==> src/rtl/tx_arbiter_pkg.sv <==
// Shared types for the TL TX arbiter: source tags, flow-control classes,
// dispatcher states and the tag-to-class / tag-to-grant mappings.
package tx_arbiter_pkg;

    localparam int unsigned SRC_W   = 3;
    localparam int unsigned NUM_SRC = 4;

    typedef enum logic [SRC_W-1:0] {
        NO_SOURCE     = 3'd0,
        AXI_MASTER_P  = 3'd1,
        AXI_MASTER_NP = 3'd2,
        AXI_SLAVE_CPL = 3'd3,
        RX_ROUTER_CPL = 3'd4
    } tx_src_t;

    typedef enum logic [1:0] {
        FC_P   = 2'd0,
        FC_NP  = 2'd1,
        FC_CPL = 2'd2
    } fc_class_t;

    typedef enum logic [1:0] {
        S_IDLE,
        S_FETCH,
        S_CHECK,
        S_XMIT
    } disp_state_t;

    function automatic fc_class_t src2class(input tx_src_t src);
        case (src)
            AXI_MASTER_NP:                src2class = FC_NP;
            AXI_SLAVE_CPL, RX_ROUTER_CPL: src2class = FC_CPL;
            default:                      src2class = FC_P;
        endcase
    endfunction

    function automatic logic [NUM_SRC-1:0] src2onehot(input tx_src_t src);
        case (src)
            AXI_MASTER_P:  src2onehot = 4'b0001;
            AXI_MASTER_NP: src2onehot = 4'b0010;
            AXI_SLAVE_CPL: src2onehot = 4'b0100;
            RX_ROUTER_CPL: src2onehot = 4'b1000;
            default:       src2onehot = '0;
        endcase
    endfunction

endpackage

==> src/rtl/tx_req_packer.sv <==
// Packs the per-source request pulses into consecutive recorder slots in
// fixed priority (ascending bit) order and reports how many were packed.
module tx_req_packer
    import tx_arbiter_pkg::*;
(
    input  logic [NUM_SRC-1:0] req_valid,
    output logic [2:0]         wr_mode,
    output tx_src_t            wr_data [NUM_SRC]
);

    logic [2:0] slot_cnt;

    always_comb begin
        slot_cnt = '0;
        for (int unsigned i = 0; i < NUM_SRC; i++) begin
            wr_data[i] = NO_SOURCE;
        end
        for (int unsigned i = 0; i < NUM_SRC; i++) begin
            if (req_valid[i]) begin
                wr_data[slot_cnt[1:0]] = tx_src_t'(SRC_W'(i + 1));
                slot_cnt               = slot_cnt + 3'd1;
            end
        end
        wr_mode = slot_cnt;
    end

endmodule

==> src/rtl/tx_seq_dispatcher.sv <==
// TL TX arbiter control: pushes arrival-ordered source tags into the sequence
// recorder and grants the oldest one once its flow-control credits allow.
module tx_seq_dispatcher
    import tx_arbiter_pkg::*;
#(
    parameter int unsigned FIFO_DEPTH = 10,
    parameter int unsigned ADDR_WIDTH = $clog2(FIFO_DEPTH),
    parameter int unsigned HDR_CR_W   = 8,
    parameter int unsigned DATA_CR_W  = 12
) (
    input  logic                   clk,
    input  logic                   arst,
    input  logic [3:0]             req_valid,
    output logic                   req_ready,
    output logic                   seq_wr_en,
    output logic [2:0]             seq_wr_mode,
    output logic [SRC_W-1:0]       seq_wr_data_1,
    output logic [SRC_W-1:0]       seq_wr_data_2,
    output logic [SRC_W-1:0]       seq_wr_data_3,
    output logic [SRC_W-1:0]       seq_wr_data_4,
    input  logic [ADDR_WIDTH:0]    seq_available,
    input  logic                   seq_full,
    input  logic                   seq_empty,
    output logic                   seq_rd_en,
    output logic [1:0]             seq_rd_mode,
    input  logic [SRC_W-1:0]       seq_rd_data_1,
    input  logic [HDR_CR_W-1:0]    cr_p_hdr,
    input  logic [HDR_CR_W-1:0]    cr_np_hdr,
    input  logic [HDR_CR_W-1:0]    cr_cpl_hdr,
    input  logic [DATA_CR_W-1:0]   cr_p_data,
    input  logic [DATA_CR_W-1:0]   cr_np_data,
    input  logic [DATA_CR_W-1:0]   cr_cpl_data,
    input  logic [4*DATA_CR_W-1:0] src_data_need,
    input  logic                   tlp_done,
    output logic [3:0]             grant,
    output logic                   cr_consume_vld,
    output logic [1:0]             cr_consume_class,
    output logic [DATA_CR_W-1:0]   cr_consume_data,
    output logic                   proto_err
);

    logic [2:0] wr_cnt;
    tx_src_t    pk_data [NUM_SRC];

    tx_req_packer u_packer (
        .req_valid (req_valid),
        .wr_mode   (wr_cnt),
        .wr_data   (pk_data)
    );

    assign req_ready     = (32'(seq_available) >= 32'(wr_cnt)) && !seq_full;
    assign seq_wr_en     = (wr_cnt != 3'd0) && req_ready;
    assign seq_wr_mode   = wr_cnt;
    assign seq_wr_data_1 = pk_data[0];
    assign seq_wr_data_2 = pk_data[1];
    assign seq_wr_data_3 = pk_data[2];
    assign seq_wr_data_4 = pk_data[3];
    assign seq_rd_mode   = 2'b01;

    disp_state_t          state_q, state_d;
    tx_src_t              head_q, head_d;
    logic [3:0]           grant_q, grant_d;
    logic                 cr_vld_q, cr_vld_d;
    fc_class_t            cr_class_q, cr_class_d;
    logic [DATA_CR_W-1:0] cr_data_q, cr_data_d;
    logic                 err_q, err_d;

    fc_class_t            head_class;
    logic [HDR_CR_W-1:0]  hdr_sel;
    logic [DATA_CR_W-1:0] data_sel;
    logic [DATA_CR_W-1:0] need_sel;
    logic                 cr_ok;

    always_comb begin
        head_class = src2class(head_q);
        case (head_class)
            FC_NP:   begin hdr_sel = cr_np_hdr;  data_sel = cr_np_data;  end
            FC_CPL:  begin hdr_sel = cr_cpl_hdr; data_sel = cr_cpl_data; end
            default: begin hdr_sel = cr_p_hdr;   data_sel = cr_p_data;   end
        endcase
        case (head_q)
            AXI_MASTER_P:  need_sel = src_data_need[0*DATA_CR_W +: DATA_CR_W];
            AXI_MASTER_NP: need_sel = src_data_need[1*DATA_CR_W +: DATA_CR_W];
            AXI_SLAVE_CPL: need_sel = src_data_need[2*DATA_CR_W +: DATA_CR_W];
            RX_ROUTER_CPL: need_sel = src_data_need[3*DATA_CR_W +: DATA_CR_W];
            default:       need_sel = '0;
        endcase
        cr_ok = (hdr_sel != '0) && (data_sel >= need_sel);
    end

    always_comb begin
        state_d    = state_q;
        head_d     = head_q;
        grant_d    = grant_q;
        cr_vld_d   = 1'b0;
        cr_class_d = cr_class_q;
        cr_data_d  = cr_data_q;
        err_d      = err_q;
        seq_rd_en  = 1'b0;

        if (tlp_done && (state_q != S_XMIT)) begin
            err_d = 1'b1;
        end

        case (state_q)
            S_IDLE: begin
                if (!seq_empty) begin
                    seq_rd_en = 1'b1;
                    state_d   = S_FETCH;
                end
            end
            // The recorder registers its output on the pop edge, so the tag is
            // already stable here without waiting an extra cycle.
            S_FETCH: begin
                head_d = tx_src_t'(seq_rd_data_1);
                if (seq_rd_data_1 == NO_SOURCE) begin
                    err_d   = 1'b1;
                    state_d = S_IDLE;
                end else begin
                    state_d = S_CHECK;
                end
            end
            S_CHECK: begin
                if (cr_ok) begin
                    grant_d    = src2onehot(head_q);
                    cr_vld_d   = 1'b1;
                    cr_class_d = head_class;
                    cr_data_d  = need_sel;
                    state_d    = S_XMIT;
                end
            end
            S_XMIT: begin
                if (tlp_done) begin
                    grant_d = '0;
                    if (!seq_empty) begin
                        seq_rd_en = 1'b1;
                        state_d   = S_FETCH;
                    end else begin
                        state_d = S_IDLE;
                    end
                end
            end
            default: state_d = S_IDLE;
        endcase
    end

    always_ff @(posedge clk or negedge arst) begin
        if (!arst) begin
            state_q    <= S_IDLE;
            head_q     <= NO_SOURCE;
            grant_q    <= '0;
            cr_vld_q   <= 1'b0;
            cr_class_q <= FC_P;
            cr_data_q  <= '0;
            err_q      <= 1'b0;
        end else begin
            state_q    <= state_d;
            head_q     <= head_d;
            grant_q    <= grant_d;
            cr_vld_q   <= cr_vld_d;
            cr_class_q <= cr_class_d;
            cr_data_q  <= cr_data_d;
            err_q      <= err_d;
        end
    end

    assign grant            = grant_q;
    assign cr_consume_vld   = cr_vld_q;
    assign cr_consume_class = cr_class_q;
    assign cr_consume_data  = cr_data_q;
    assign proto_err        = err_q;

endmodule

==> config.mk <==
export PLATFORM = asap7
export DESIGN_NAME = tx_seq_dispatcher
export DESIGN_NICKNAME = d
export VERILOG_FILES = /design/src/rtl/tx_arbiter_pkg.sv /design/src/rtl/tx_req_packer.sv /design/src/rtl/tx_seq_dispatcher.sv
export SDC_FILE = /design/constraint.sdc
export NUM_CORES = 1
export LEC_CHECK = 0
export BUFFER_PORTS_ARGS = -buffer_cell BUFx3_ASAP7_75t_R
export CAP_MARGIN = 15
export CORE_ASPECT_RATIO = 0.8
export CORE_MARGIN = 2.5
export CORE_UTILIZATION = 30
export CORNER = WC
export DETAILED_ROUTE_END_ITERATION = 12
export PLACE_DENSITY_LB_ADDON = 0.2
export SLEW_MARGIN = 20
export SYNTH_ARGS = -nofsm -noshare
export SYNTH_HDL_FRONTEND = slang
export SYNTH_SLANG_ARGS = --single-unit
==> constraint.sdc <==
# times in ps, capacitances in fF
create_clock -name clk -period 800 [get_ports clk]
set_clock_uncertainty 5 [all_clocks]
set_input_delay 160 -clock clk [delete_from_list [all_inputs] [get_ports clk]]
set_output_delay 160 -clock clk [all_outputs]
set_load 2 [all_outputs]
* Word-level counts from Yosys, hierarchy flattened
Index checks and enable logic that the tools add are counted.
** Storage, ports and cells
- Bits in registers :: 25
- Input port bits :: 125
- Output and inout bits :: 40
** Operators by class
- Equal/unequal tests :: 13
- $lt $le $gt $ge :: 8
- Reduce and logical (&&, ||, !) cells :: 17
- Mux-type cells :: 35
- Add/sub/neg operators :: 3
- Bitwise logic cells :: 12
** Operators by type and width (number)
- $pmux W12 S4 :: 1
- $mux W12 :: 3
- $pmux W12 S2 :: 1
- $demux W3 S2 :: 3
- $mux W3 :: 6
- $and A8 B8 Y8 :: 2
- $not A8 Y8 :: 2
- $pmux W4 S4 :: 1
- $pmux W8 S2 :: 1
- $ge A12 B12 Y1 :: 1
- $ge A3 B3 Y1 const B :: 3
- $lt A3 B1 Y1 const B :: 3
- $mux W1 :: 9
- $mux W2 :: 4
- $mux W4 :: 2
- $ne A2 B2 Y1 const B :: 4
- $or A8 B8 Y8 :: 1
- $pmux W2 S4 :: 1
- $pmux W4 S2 :: 1
- $reduce_bool A8 Y1 :: 1
- $logic_and A1 B1 Y1 :: 7
- $add A3 B1 Y3 const B :: 2
- $eq A2 B2 Y1 const B :: 3
- $eq A3 B2 Y1 const B :: 2
- 21 further kinds :: 24

* Longest topological paths before layout
Gate-level depths: netlist of the first run.
- Word-level depth :: 13
- Gate-level depth with buffers :: 13
- Gate-level depth less buffers :: 9

* Cells and area by module
From an unflattened synthesis of the first run, not the netlist that was laid out.
** Unflattened totals
- Cells, all modules :: 348
- Area, all modules :: 42.632 µm²
** By module, submodules not included
- tx_seq_dispatcher :: seq. area each 9.477 µm², area an instance 38.739 µm², instances 1, cells each 314
- tx_req_packer :: seq. area each 0.000 µm², area an instance 3.893 µm², instances 1, cells each 34

* Worst setup path after synthesis of the first run
Ideal clock, no wire load.
- Path kind :: input to output
- Start point :: input port req_valid[1]
- End point :: output port seq_wr_en
- Arrival time :: 537.5 ps
- Setup slack :: 97.5 ps
- Cell stages on the path :: 8
- Cell sequence :: FAx1 > INVx1 > AND4x1 > AOI21x1 > MAJx2 > MAJx2 > NAND2x1 > AND3x1
** Between the ends
- Longest elaborated chain between the ends :: 8
- Elaborated cells on any way between the ends :: 9
- Those cells by class :: add/sub (2); order compare (1); mux (3); reduce/logical (3)
** Ends and longest elaborated chain
- from (decl) :: line tx_seq_dispatcher.sv:13 : input logic [3:0] req_valid,
- $mux W3 * :: line tx_req_packer.sv:19 : if (req_valid[i]) begin
- $add A3 B1 Y3 :: line tx_req_packer.sv:21 : slot_cnt = slot_cnt + 3'd1;
- $mux W3 * :: line tx_req_packer.sv:19
- $add A3 B1 Y3 :: line tx_req_packer.sv:21
- $mux W3 * :: line tx_req_packer.sv:19
- named net seq_wr_mode[1] :: line tx_seq_dispatcher.sv:16 : output logic [2:0] seq_wr_mode,
- $ge A5 B3 Y1 :: line tx_seq_dispatcher.sv:51 : assign req_ready = (32'(seq_available) >= 32'(wr_cnt)) && !seq_full;
- $logic_and A1 B1 Y1 :: line tx_seq_dispatcher.sv:51
- $logic_and A1 B1 Y1 * :: line tx_seq_dispatcher.sv:52 : assign seq_wr_en = (wr_cnt != 3'd0) && req_ready;
- to (decl) :: line tx_seq_dispatcher.sv:15 : output logic seq_wr_en,
The timed path passes the listed nets; every way through them passes the cells marked *.

* Worst setup path in the final report of the first run
- Start point :: register head_q[0]
- End point :: register cr_data_q[7] (netlist: cr_consume_data[7])
** Between the ends
- Longest elaborated chain between the ends :: 8
- Elaborated cells on any way between the ends :: 15
- Those cells by class :: order compare (1); eq/ne (6); mux (4); reduce/logical (4)
** Ends and longest elaborated chain
- from (decl) :: line tx_seq_dispatcher.sv:61 : tx_src_t head_q, head_d;
- from (signal assigned) :: line tx_seq_dispatcher.sv:150 : head_q <= NO_SOURCE;
- from (signal assigned) :: line tx_seq_dispatcher.sv:158 : head_q <= head_d;
- $eq A3 B3 Y1 / $eq A3 B2 Y1 (equally long branches) :: line tx_arbiter_pkg.sv:30, tx_seq_dispatcher.sv:81
- $reduce_or A2 Y1 :: line tx_arbiter_pkg.sv:30 : case (src)
- $pmux W2 S2 :: line tx_arbiter_pkg.sv:30
- $eq A2 B2 Y1 / $eq A2 B1 Y1 (equally long branches) :: line tx_seq_dispatcher.sv:76 : case (head_class)
- $pmux W12 S2 / $pmux W8 S2 (equally long branches) :: line tx_seq_dispatcher.sv:76
- $ge A12 B12 Y1 / $reduce_bool A8 Y1 (equally long branches) :: line tx_seq_dispatcher.sv:88 : cr_ok = (hdr_sel != '0) && (data_sel >= need_sel);
- $logic_and A1 B1 Y1 :: line tx_seq_dispatcher.sv:88
- $reduce_and A2 Y1 (no line)
- to (signal assigned) :: line tx_seq_dispatcher.sv:162 : cr_data_q <= cr_data_d;
- to (decl) :: line tx_seq_dispatcher.sv:65 : logic [DATA_CR_W-1:0] cr_data_q, cr_data_d;
Parallel ways exist; a longest one is shown, timed or not.
A chain may end at the register's enable or synchronous reset.

==> results of run 1 <==
==> flip-flops by register name, indices dropped and copies added, names as in the netlist <==
| register | flops |
|---|---|
| cr_consume_vld | 1 |
| proto_err | 1 |
| cr_consume_data | 12 |
| state_q | 2 |
| head_q | 3 |
| cr_consume_class | 2 |
| grant | 4 |
==> kinds of logic after synthesis <==
logic type | share of synthesized area (%)
AND/OR/NAND/NOR | 21.01
buffers and inverters | 11.75
AO/OA/AOI/OAI | 41.87
other | 0.1964
XOR/XNOR | 2.553
flip-flops | 21.28
adder cells (fa/ha/maj) | 1.342
==> worst max-delay path: cells and delay by family (launching register included) <==
kind,cells,cell delay (ps)
AOI/OAI and AO/OA,4,206
xor gates and xnor gates,1,67
buffers and inverters,1,88
DFF,1,146
and+or+nand+nor,3,221
==> per-layer routing <==
metal  vias to the layer above  part of all wire, %  wire [um]  track usage, %
M1                        1627                    -          -               -
M7                           -                    0          0               0
M2                        2184                   34        555           12.74
M3                         348                   37        598           9.849
M5                           2                  9.6        155           3.213
M6                           0                    0          0               0
M4                          98                   19        303           5.703
==> cell usage after synthesis (all sizes together) <==
master | n | area share (%)
FA | 1 | 0.46
AOI211 | 5 | 2.0
AO222 | 1 | 0.39
AOI21 | 8 | 2.1
OA22 | 1 | 0.33
XNOR2 | 4 | 1.4
AND4 | 6 | 1.4
TIELO | 1 | 0.098
AO32 | 15 | 3.9
AO31 | 3 | 1.6
OR5 | 2 | 0.52
AND3 | 13 | 2.6
OA211 | 7 | 1.8
NOR3 | 1 | 0.36
XOR2 | 3 | 1.1
AO221 | 23 | 7.5
AOI221 | 3 | 1.4
OA31 | 14 | 6.9
OR2 | 3 | 0.59
NOR2 | 19 | 3.9
OA21 | 2 | 0.46
AO211 | 1 | 0.52
OR4 | 8 | 1.8
AO22 | 9 | 2.7
MAJ | 3 | 0.88
OR3 | 8 | 1.6
AO21 | 24 | 4.7
NAND2 | 12 | 2.6
BUF | 32 | 6.2
INV | 55 | 5.6
OAI21 | 4 | 1.0
TIEHI | 1 | 0.098
DFFASRHQN | 25 | 21
AND2 | 29 | 5.7
AOI22 | 5 | 1.6
OAI22 | 9 | 2.9
==> power breakdown <==
group          internal (W)  total [W]  switching (W)
Combinational      0.000149   0.000326       0.000177
Clock            0.00000585  0.0000154     0.00000957
Sequential        0.0000484  0.0000573     0.00000889
==> repair_timing <==
action,4_1_cts,5_1_grt
setup buffers,0,2
hold buffers,0,0
setup endpoints to repair,0,15
==> per-stage QoR <==
step                      hold WS (ps)  cells  instance area [um^2]  utilization (%)
after detailed placement         77.41    601                 59.84            41.92
after floorplan                  72.59    387                 45.72                -
after global placement           76.80    601                 59.84            41.92
final                            75.96    607                 60.45            42.35
after global routing             79.64    607                 60.45            42.35
after CTS                        77.42    605                 60.23            42.20
==> how the worst max path moves through the flow <==
stage               slack (ps)                  end  cells after the start
floorplan                   98            seq_wr_en                      8
global placement            26  cr_consume_class[1]                      9
detailed placement          16            seq_wr_en                     10
CTS                         12  cr_consume_class[1]                      9
global route                13   cr_consume_data[7]                      9
finish                      36   cr_consume_data[7]                      9
==> layout make-up <==
cell class                      instances  area, um^2
Fill cell                             767       82.27
Timing Repair Buffer                  170       14.81
Sequential cell                        25       9.477
Clock buffer                            3      0.3062
Inverter                               55       2.479
Clock inverter                          1     0.08748
Multi-Input combinational cell        246       29.74
Tie cell                               29       1.268
Tap cell                               78       2.274
==> reports/metrics.yaml, run 1 <==
max-slew-margin-rel_pct: 58.65
die_area_um2: 296.1
power_leakage_nw: 638.4
area.growth.synth_to_final_pct: 35.71
reg2reg_setup_slack_ps: 36
ios: 165
mostFrequentLayoutCells: "161 x BUFx3, 52 x INVx1, 29 x AND2x2"
min_to: "proto_err"
crit_top_cell: "AO221x1"
ir_drop_mv: 2.345
tightest_slew_ps: 132.3
slowest_delay_ps: 146
cts_tree: "built"
first_global_vias: 4001
ys_types: 45
reg2reg_depth: 9
wl_mm: 1.613
fin_crit_sh_pct: 95.49
cts-root-buf: "BUFx4"
drt_iter0_drc: 116
layout_setup_ws_ps: 36.11
drt_first_pass_iters: 4
grt_use_total_pct: 6.293
min-delay-path-class: "reg2reg"
rr_endpoint: "cr_consume_data[7]"
worstSetupStartpointType: "flop"
syn-cell-area_um2: 44.54
finalMaxSlewViolations: 0
cts-resized-gates: 0
cp-startpoint: "head_q[0]"
final_nets: 656
ant_nets: 0
fmax_mhz: 1309
crit_fanout: 17
vias: 4259
maxCapViolCount: 0
io_buffers: 160
cts_buffers: 3
dieHeight_um: 15.90
wl_per_cell_um: 2.657
hold_violations: 0
yosys_warnings: 1
clock-sinks: 25
setup_viol_count_final: 0
status: "complete, no violations"
via_per_inst: 7.016
total_power_w: 0.0003984
grt_max_degree: 26
end_kind: "flop"
path_cells: "BUFx2, AND3x2, AO32x1, AO221x1, XNOR2x2, OR4x1, NOR2x2, AO221x1, OA31x2"
core_area_um2: 142.7
rsz0062_at_grt: "no"
reg2reg_from: "head_q[0]"
final_common_cell: "BUFx3"
required_ps: 849
power_density_nw_per_um2: 6590
htree_levels: 1
ys_seq_area_share_pct: 21.28
totalNegativeSetupSlack_ps: 0
grt-ovfl-total: 0
clkSlewWorstSetupHoldPaths_ps: 43
crit_path_top_delay_cell: "DFFASRHQNx1"
syn_inst: 360
initial_core_util_pct: 31.21
pre_cts_slack_ps: 15.67
gp_congestion: 0.5492
drc_errors: 0
grt_pass1_wl_mm: 2.305
clk_path_buf_depth: 2
diodes: 0
holdPathStages: 1
row_count: 39
ys_ff_latch: 25
min_period_ps: 763.9
drive_above_1_share_pct: 47.45
path_class: "reg2reg"
syn_avg_cell_area_um2: 0.1237
die_width_um: 18.62
crit_arrival_ps: 813
hold_start: "proto_err"
clk_latency_ps: 79
dp_hpwl_mm: 1.402
Power figures use the tool's default switching activity.
==> inputs of run 2 (changes only) <==
==> constraint.sdc (replaced) <==
# times in ps, capacitances in fF
create_clock -name clk -period 800 [get_ports clk]
set_clock_uncertainty 5 [all_clocks]
set_input_delay 160 -clock clk [delete_from_list [all_inputs] [get_ports clk]]
set_output_delay 160 -clock clk [all_outputs]
set_load 0.5 [all_outputs]
==> run 2 against run 1 <==
Sequential share of layout area hardly changed. Routed wire length is 0.19% higher. First-iteration DRC count is 63% higher. Utilization is 0.051 points higher. Fmax is 0.13% lower. Clock power is 3% lower. Critical endpoint unchanged.
==> reports/metrics.yaml, run 2 (same netlist as run 1, synthesis figures left out) <==
final_nets: 657  # +0.15%
cp-startpoint: "head_q[0]"
grt_use_total_pct: 6.229  # -0.064 points
first_global_vias: 4013  # +0.30%
core_area_um2: 142.7  # unchanged
wl_mm: 1.616  # +0.19%
wl_per_cell_um: 2.658  # about the same
status: "complete, no violations"
required_ps: 845  # -4 ps
clkSlewWorstSetupHoldPaths_ps: 41  # -2 ps
finalMaxSlewViolations: 0  # unchanged
fin_crit_sh_pct: 95.61  # +0.13 points
totalNegativeSetupSlack_ps: 0  # unchanged
initial_core_util_pct: 31.21  # unchanged
hold_violations: 0  # unchanged
fmax_mhz: 1307  # -0.13%
max-slew-margin-rel_pct: 57.97  # -0.68 points
reg2reg_from: "head_q[0]"
path_class: "reg2reg"
finalNonFillerCells: 608  # +0.16%
diodes: 0  # unchanged
drt_iter0_drc: 189  # +63%
ios: 165  # unchanged
cts-root-buf: "BUFx4"
slowest_delay_ps: 146  # about the same
design_area_um2: 60.52  # +0.12%
dpl_cell_area_um2: 59.84  # unchanged
worstSetupStartpointType: "flop"
largest_reg_flops: 12  # unchanged
min-delay-path-class: "reg2reg"
drc_errors: 0  # unchanged
reg2reg_setup_slack_ps: 35  # about the same
postCtsHoldBufs: 0  # unchanged
cts_tree: "built"
layout_setup_ws_ps: 35.09  # -1.019 ps
via_per_inst: 7.084  # +0.96%
die_area_um2: 296.1  # unchanged
ir_drop_mv: 2.163  # -7.8%
power_density_nw_per_um2: 6457  # -2.0%
drt_first_pass_iters: 5  # +1
dp_hpwl_mm: 1.408  # +0.41%
area.growth.synth_to_final_pct: 35.88
rr_endpoint: "cr_consume_data[7]"
vias: 4307  # +1.1%
ant_nets: 0  # unchanged
io_buffers: 160  # unchanged
grt_max_degree: 26  # unchanged
min_period_ps: 764.9  # +1.019 ps
path_cells: "BUFx2, AND3x2, AO32x1, AO221x1, XNOR2x2, OR4x1, NOR2x2, AO221x1, OA31x2"
clock-sinks: 25  # unchanged
cts_buffers: 3  # unchanged
mostFrequentLayoutCells: "162 x BUFx3, 52 x INVx1, 29 x AND2x2"
die_width_um: 18.62  # unchanged
end_kind: "flop"
gp_congestion: 0.5587  # +1.7%
multi_input_area_um2: 29.74  # unchanged
clk_latency_ps: 78  # about the same
total_power_w: 0.0003908  # -1.9%
maxCapViolCount: 0  # unchanged
grt_pass1_wl_mm: 2.275  # -1.3%
grt-ovfl-total: 0  # unchanged
row_count: 39  # unchanged
dp_cells: 601  # unchanged
path_delay_family: "simple AND/OR/NAND/NOR gates"
worst-path-stages: 9  # unchanged
worst-path-buf-inv: 1  # unchanged
tightest_slew_ps: 134.5  # +2.190 ps
power_leakage_nw: 639.3  # +0.15%
register_area_um2: 9.477  # unchanged
crit_fanout: 17  # unchanged
rsz0062_at_grt: "no"
postCtsSetupBuffers: 0  # unchanged
dieHeight_um: 15.90  # unchanged
drive_above_1_share_pct: 47.55  # +0.099 points
crit_top_cell: "AO221x1"
cts-resized-gates: 0  # unchanged
crit_path_top_delay_cell: "DFFASRHQNx1"
clk_path_buf_depth: 2  # unchanged
nFillCells: 746  # -2.7%
setup_viol_count_final: 0  # unchanged
pre_cts_slack_ps: 19.06  # +3.394 ps
crit_end: "cr_consume_data[7]"
reg2reg_depth: 9  # unchanged
final_common_cell: "BUFx3"
htree_levels: 1  # unchanged
crit_arrival_ps: 810  # -3 ps
==> run 2: cell count changes in the layout (fill, tap and decap cells not counted), sizes merged <==
cell,change
INV,-1
BUF,+2
==> run 2: layer usage <==
layer	vias to the layer above	GRT usage (%)	wire length (um)	part of all wire, %
M1	1629	-	-	-
M2	2203	11.99	529	33
M3	386	9.859	607	38
M4	89	5.875	316	20
M5	0	3.530	163	10
M6	0	0	0	0
M7	-	0	0	0
==> run 2: layout make-up <==
cell class / count / area share (%)
Inverter: 55 / 4.095
Clock buffer: 4 / 0.6264
Tap cell: 78 / 3.758
Multi-Input combinational cell: 246 / 49.14
Timing Repair Buffer: 171 / 24.62
Tie cell: 29 / 2.096
Sequential cell: 25 / 15.66
==> run 2: metrics by stage <==
step                      utilization (%)  hold WS, ps
after floorplan                         -        72.59
after global placement              41.92        76.65
after detailed placement            41.92        77.14
after CTS                           42.19        77.21
after global routing                42.40        80.19
final                               42.40        75.84
==> run 2: report_power, final <==
part | internal, W | total (W) | switching (W) | leakage [nW]
Clock | 0.00000627 | 0.0000149 | 0.00000865 | 5.89
Combinational | 0.000149 | 0.000318 | 0.000169 | 574
Sequential | 0.0000484 | 0.0000582 | 0.00000974 | 59.6
Total | 0.000203 | 0.000391 | 0.000187 | 639
==> run 2: how the worst min path moves through the flow <==
| stage | startpoint | end | cells past startpoint |
|---|---|---|---|
| 5_1_grt | proto_err | proto_err | 1 |
| 2_1_floorplan | proto_err | proto_err | 1 |
| 3_5_place_dp | proto_err | proto_err | 1 |
| 3_3_place_gp | proto_err | proto_err | 1 |
| 4_1_cts | proto_err | proto_err | 1 |
| 6_report | proto_err | proto_err | 1 |
